--- config.mk ---
export PLATFORM = asap7
export DESIGN_NAME = fetch_stage
export DESIGN_NICKNAME = d
export VERILOG_FILES = /design/src/rtl/fetch_stage.sv
export SDC_FILE = /design/constraint.sdc
export NUM_CORES = 1
export LEC_CHECK = 0
export ABC_AREA = 1
export BUFFER_PORTS_ARGS = -buffer_cell BUFx2_ASAP7_75t_R
export CELL_PAD_IN_SITES_DETAIL_PLACEMENT = 1
export CELL_PAD_IN_SITES_GLOBAL_PLACEMENT = 2
export CORE_UTILIZATION = 36
export CORNER = TC
export DETAILED_ROUTE_END_ITERATION = 16
export PLACE_DENSITY_LB_ADDON = 0.05
export SYNTH_ARGS = -nofsm -noshare
export SYNTH_HDL_FRONTEND = slang
export SYNTH_SLANG_ARGS = --single-unit
--- constraint.sdc ---
# times in ps, capacitances in fF
create_clock -name clk -period 303 [get_ports clk]
set_input_delay 30.3 -clock clk [delete_from_list [all_inputs] [get_ports clk]]
set_output_delay 30.3 -clock clk [all_outputs]
set_load 0.5 [all_outputs]
--- src/rtl/fetch_stage.sv ---
// Instruction fetch stage with IF/ID pipeline register and a req/ack port to instruction memory.
// Optional performance counters are enabled by defining FETCH_PERF_CNT_EN.
//
// state  | meaning
// S_IDLE | out of reset, no request yet issued
// S_WAIT | request outstanding at imem_addr, waiting for imem_ack
// S_HELD | word returned during a stall, parked in the skid buffer
module fetch_stage #(
  parameter int unsigned         PC_WIDTH = 32,
  parameter logic [PC_WIDTH-1:0] RESET_PC = '0
) (
  input  logic                clk,
  input  logic                rst,
  input  logic                stall,
  input  logic                branch_taken,
  input  logic [PC_WIDTH-1:0] branch_target,
  output logic                imem_req,
  output logic [PC_WIDTH-1:0] imem_addr,
  input  logic [31:0]         imem_rdata,
  input  logic                imem_ack,
  output logic                if_id_valid,
  output logic [5:0]          instr_op,
  output logic [4:0]          instr_rs,
  output logic [4:0]          instr_rt,
  output logic [4:0]          instr_rd,
  output logic [15:0]         instr_imm,
  output logic [5:0]          instr_funct,
  output logic [PC_WIDTH-1:0] if_id_pc_plus4
`ifdef FETCH_PERF_CNT_EN
  ,
  output logic [31:0]         perf_fetched,
  output logic [31:0]         perf_stall_cycles
`endif
);

  typedef enum logic [1:0] {
    S_IDLE = 2'd0,
    S_WAIT = 2'd1,
    S_HELD = 2'd2
  } state_t;

  localparam logic [PC_WIDTH-1:0] PC_STEP    = PC_WIDTH'(4);
  localparam logic [PC_WIDTH-1:0] ALIGN_MASK = ~PC_WIDTH'(3);

  state_t              state;
  state_t              state_next;
  logic [PC_WIDTH-1:0] pc;
  logic [PC_WIDTH-1:0] pc_plus4;
  logic [PC_WIDTH-1:0] stale_addr;
  logic                discard;
  logic [31:0]         skid;
  logic [31:0]         ifid_word;

  logic                ack_accept;
  logic                take_fresh;
  logic                take_skid;
  logic                to_skid;
  logic                load_ifid;
  logic [31:0]         load_word;

  assign pc_plus4 = pc + PC_STEP;

  always_comb begin
    ack_accept = (state == S_WAIT) && imem_ack;
    take_fresh = ack_accept && !discard && !branch_taken && !stall;
    to_skid    = ack_accept && !discard && !branch_taken && stall;
    take_skid  = (state == S_HELD) && !stall && !branch_taken;
    load_ifid  = take_fresh || take_skid;
    load_word  = take_skid ? skid : imem_rdata;
  end

  always_ff @(posedge clk) begin
    if (rst) begin
      state <= S_IDLE;
    end else begin
      state <= state_next;
    end
  end

  always_comb begin
    state_next = state;
    case (state)
      S_IDLE:  state_next = S_WAIT;
      S_WAIT:  if (to_skid) state_next = S_HELD;
      S_HELD:  if (branch_taken || !stall) state_next = S_WAIT;
      default: state_next = S_IDLE;
    endcase
  end

  // While a redirected request is still in flight the bus keeps the old address.
  always_comb begin
    imem_req  = (state == S_WAIT);
    imem_addr = discard ? stale_addr : pc;
  end

  always_ff @(posedge clk) begin
    if (rst) begin
      pc             <= RESET_PC & ALIGN_MASK;
      stale_addr     <= RESET_PC & ALIGN_MASK;
      discard        <= 1'b0;
      skid           <= 32'h0;
      ifid_word      <= 32'h0;
      if_id_valid    <= 1'b0;
      if_id_pc_plus4 <= '0;
    end else if (branch_taken) begin
      pc             <= branch_target & ALIGN_MASK;
      skid           <= 32'h0;
      ifid_word      <= 32'h0;
      if_id_valid    <= 1'b0;
      if_id_pc_plus4 <= '0;
      if ((state == S_WAIT) && !imem_ack) begin
        discard <= 1'b1;
        if (!discard) stale_addr <= pc;
      end else begin
        discard <= 1'b0;
      end
    end else begin
      if (ack_accept && discard) discard <= 1'b0;
      if (to_skid) skid <= imem_rdata;
      if (load_ifid) begin
        ifid_word      <= load_word;
        if_id_valid    <= 1'b1;
        if_id_pc_plus4 <= pc_plus4;
        pc             <= pc_plus4;
      end
    end
  end

  assign instr_op    = ifid_word[31:26];
  assign instr_rs    = ifid_word[25:21];
  assign instr_rt    = ifid_word[20:16];
  assign instr_rd    = ifid_word[15:11];
  assign instr_imm   = ifid_word[15:0];
  assign instr_funct = ifid_word[5:0];

`ifdef FETCH_PERF_CNT_EN
  always_ff @(posedge clk) begin
    if (rst) begin
      perf_fetched      <= 32'h0;
      perf_stall_cycles <= 32'h0;
    end else begin
      if (load_ifid && (perf_fetched != 32'hFFFF_FFFF))
        perf_fetched <= perf_fetched + 32'd1;
      if (stall && if_id_valid && (perf_stall_cycles != 32'hFFFF_FFFF))
        perf_stall_cycles <= perf_stall_cycles + 32'd1;
    end
  end
`endif

endmodule

==> summary.txt <==
Outcome
  • Status: finished, violations left
  • Violated checks: negative setup slack

Final layout
  • Non-Filler Instances: roughly 1500
  • Area Overhead vs Synth: 23.8%
  • Diode count: 0
  • Area occupied by registers: 46.7 µm²
  • Nets@finish: between 1000 and 1500
  • FILL cells: 2409
  • Commonest non-fill, non-tap cells in the layout: 301 x BUFx2, 159 x DFFHQNx1, 140 x INVx1, 129 x NAND2x1, 111 x NOR2x1
  • Most common cell after layout, fill and taps aside: BUFx2
  • Multi-input logic area: around 69 µm²
  • Share of layout cells above drive strength 1: 0.401

STA
  • Worst-margin pin slew: 122 ps
  • Fin. Hold Viols: 0
  • Max_slew headroom: 0.620
  • Final worst slack: -0.339 ps
  • # setup viols final: 1
  • RSZ-0062 raised after global routing: true
  • Fin crit share: 1.00
  • Max Slew Vio Count: 0
  • Worst Skew: 5.91 ps
  • Tmin final: slightly above 300 ps
  • Worst hold margin: about 5.1 ps
  • F_max: 3.30 GHz

GRT
  • Vias in the first global route: between 9000 and 10000
  • Gr ovfl total: 0
  • Total GRT Usage: 0.0910
  • First-pass GRT wire length: 5020 µm
  • Largest net degree at the start of global routing: 43

Synth
  • Fraction of the mapped netlist area in adder cells: 0
  • Register area share after synthesis: 0.360
  • Main combinational cell family by area after synthesis: compound AO/OA/AOI/OAI gates
  • Post-synthesis simple-gate area fraction: 0.254
  • Flops & latches, synth: 160
  • Synthesis warning total: 1
  • Post-synthesis compound-gate area fraction: 0.262
  • Netlist Area Pre-Place: 130 µm²
  • Avg Inst Size Synth: between 0.1 and 0.15 µm²
  • Gate Count Post-Synth: 1038
  • Top_reg_cell synth: DFFHQNx1
  • XOR/XNOR Fraction of Synth Area: 0.0136
  • Async SR Flop Fraction: 0
  • Unique masters post-synth: 34

Clocking
  • CTS buffer count: 17
  • CTS Buffer Depth: 2
  • Htree depth: 4
  • Skew-Pair Late Insertion Delay: between 80 and 90 ps
  • CTS root buf: BUFx4
  • CTS tree: built
  • Reg clk slew, reported paths: 17 ps
  • CTS sink count: 160

Place
  • Number of placed instances, taps included: ~1300
  • DP HPWL: ~2300 µm
  • Pre-CTS WS: -9.06 ps
  • Port buffer count: ~170
  • Placer Congestion: 0.539

Worst setup path
  • Startpoint Class: flop
  • Crit. End Element: flop
  • CP required: 370 ps
  • R2R Setup Slk: -0.3 ps
  • Max incr delay on CP: 57 ps
  • CP Cell Sequence: BUFx6f -> BUFx4f -> INVx4 -> OAI21x1 -> BUFx6f -> AOI21x1 -> BUFx4 -> AO21x1 -> AOI21x1
  • Critical-path top delay cell: DFFHQNx2
  • CP max FO: 10
  • Crit Path Class: reg -> reg
  • Crit path DAT: between 300 and 400 ps

Floorplan
  • Starting Density: 0.368
  • Die Width: between 20 and 25 µm
  • Core area: ~350 µm²
  • DIE HEIGHT: 21.0 µm
  • Cell Rows: 69
  • Die ar.: 440 µm²
  • Boundary pin count: around 180

Routing
  • Number of DRC markers in iteration 0: 105
  • Post-route ant nets: 0
  • Drt wl/cell: 2.21 µm
  • Avg Vias per Cell: between 6 and 7
  • Number of remaining DRC errors: 0
  • 1st-pass router iterations: 3
  • DR vias: 9750
  • DRT Wirelength: 3280 µm

Power
  • Power, Total: 1.50 mW
  • P_sw: 370 µW
  • PD cells: slightly above 9000 nW/µm²
  • Combinational Power Share: 0.149
  • Switching Fraction: 0.247
  • Cell Int Power: between 1 and 1.5 mW
  • Sequential Power Share: 0.446
  • Leak: 147 nW
  • Clock power share: 0.405
  • Max IR drop VDD: around 3100 µV

Run
  • Max-Cap Viols: 0

Worst hold path
  • Hold crit path type: in -> reg
## flip-flops by register name, summed over array words and instances (netlist names)
register,flops
ifid_word,32
if_id_valid,1
skid,32
discard,1
state,2
stale_addr,32
pc,30
if_id_pc_plus4,30
## worst paths after layout
check,from,end,cells after the start
setup / recovery,discard,pc[2],9
setup reg to reg,discard,pc[2],9
hold reg to reg,skid[25],skid[25],1
hold / removal,branch_target[25],pc[25],5
## power by group through the flow
| stage | clock network (mW) | registers, mW | logic [mW] |
|---|---|---|---|
| after floorplan | 0 | 0.687 | 0.140 |
| after global placement | 0 | 0.689 | 0.183 |
| after detailed placement | 0 | 0.689 | 0.183 |
| after CTS | 0.617 | 0.668 | 0.218 |
| after global routing | 0.634 | 0.668 | 0.235 |
| final | 0.607 | 0.668 | 0.223 |
## synth_stat cells (all sizes together) (10+ instances only)
master | number | area share
AOI21 | 47 | 0.042
OA211 | 30 | 0.027
NOR2 | 116 | 0.080
OAI21 | 47 | 0.042
DFFHQN | 160 | 0.36
BUF | 79 | 0.058
OR3 | 35 | 0.024
AND2 | 26 | 0.018
AO21 | 60 | 0.040
XOR2 | 10 | 0.012
OA21 | 53 | 0.042
AOI211 | 29 | 0.039
INV | 149 | 0.051
OAI22 | 13 | 0.015
NAND3 | 15 | 0.024
AOI22 | 13 | 0.015
NAND2 | 140 | 0.099
## cell type report
| type | instances | share of cell area |
|---|---|---|
| Clock buffer | 30 | 0.0346 |
| Tap cell | 138 | 0.0251 |
| Timing Repair Buffer | 354 | 0.177 |
| Inverter | 149 | 0.0422 |
| Tie cell | 2 | 0.000545 |
| Sequential cell | 160 | 0.291 |
| Multi-Input combinational cell | 649 | 0.430 |
## layer usage
metal,vias up,global-route usage,routed length (µm)
M5,0,0.0223,91
M6,0,0,0
M4,103,0.0239,194
M3,340,0.191,1630
M1,3915,-,-
M2,5392,0.203,1370
M7,-,0,0
## critical path: cells and delay by family (launching register included)
kind | cells | cell delay [ps]
AOI/OAI and AO/OA | 4 | 90
buffers and inverters | 5 | 132
DFF | 1 | 57
## repair_timing
| item | in CTS | in global routing |
|---|---|---|
| hold endpoints to repair | 97 | 2 |
| gates resized for setup | 8 | 31 |
| cloned | 2 | 2 |
| setup endpoints to repair | 36 | 59 |
| pin swaps | 0 | 4 |
| setup buffers | 1 | 4 |
| hold buffers | 138 | 2 |
## stage by stage
step,cell area (µm²),util,setup TNS [ps]
finish,161,0.456,-0.339
global route,161,0.456,-206
CTS,159,0.451,-42.1
detailed placement,142,0.405,-45.3
global placement,142,0.405,-28.7
floorplan,130,-,0
## cell families (layout without fill, tap and decap cells)
group | Yosys count | count (layout)
buffers and inverters | 228 | 533
flip-flops | 160 | 160
AND/OR/NAND/NOR | 346 | 346
AO/OA/AOI/OAI | 292 | 292
XOR/XNOR | 11 | 11
other | 1 | 2
Power figures use the tool's default switching activity.
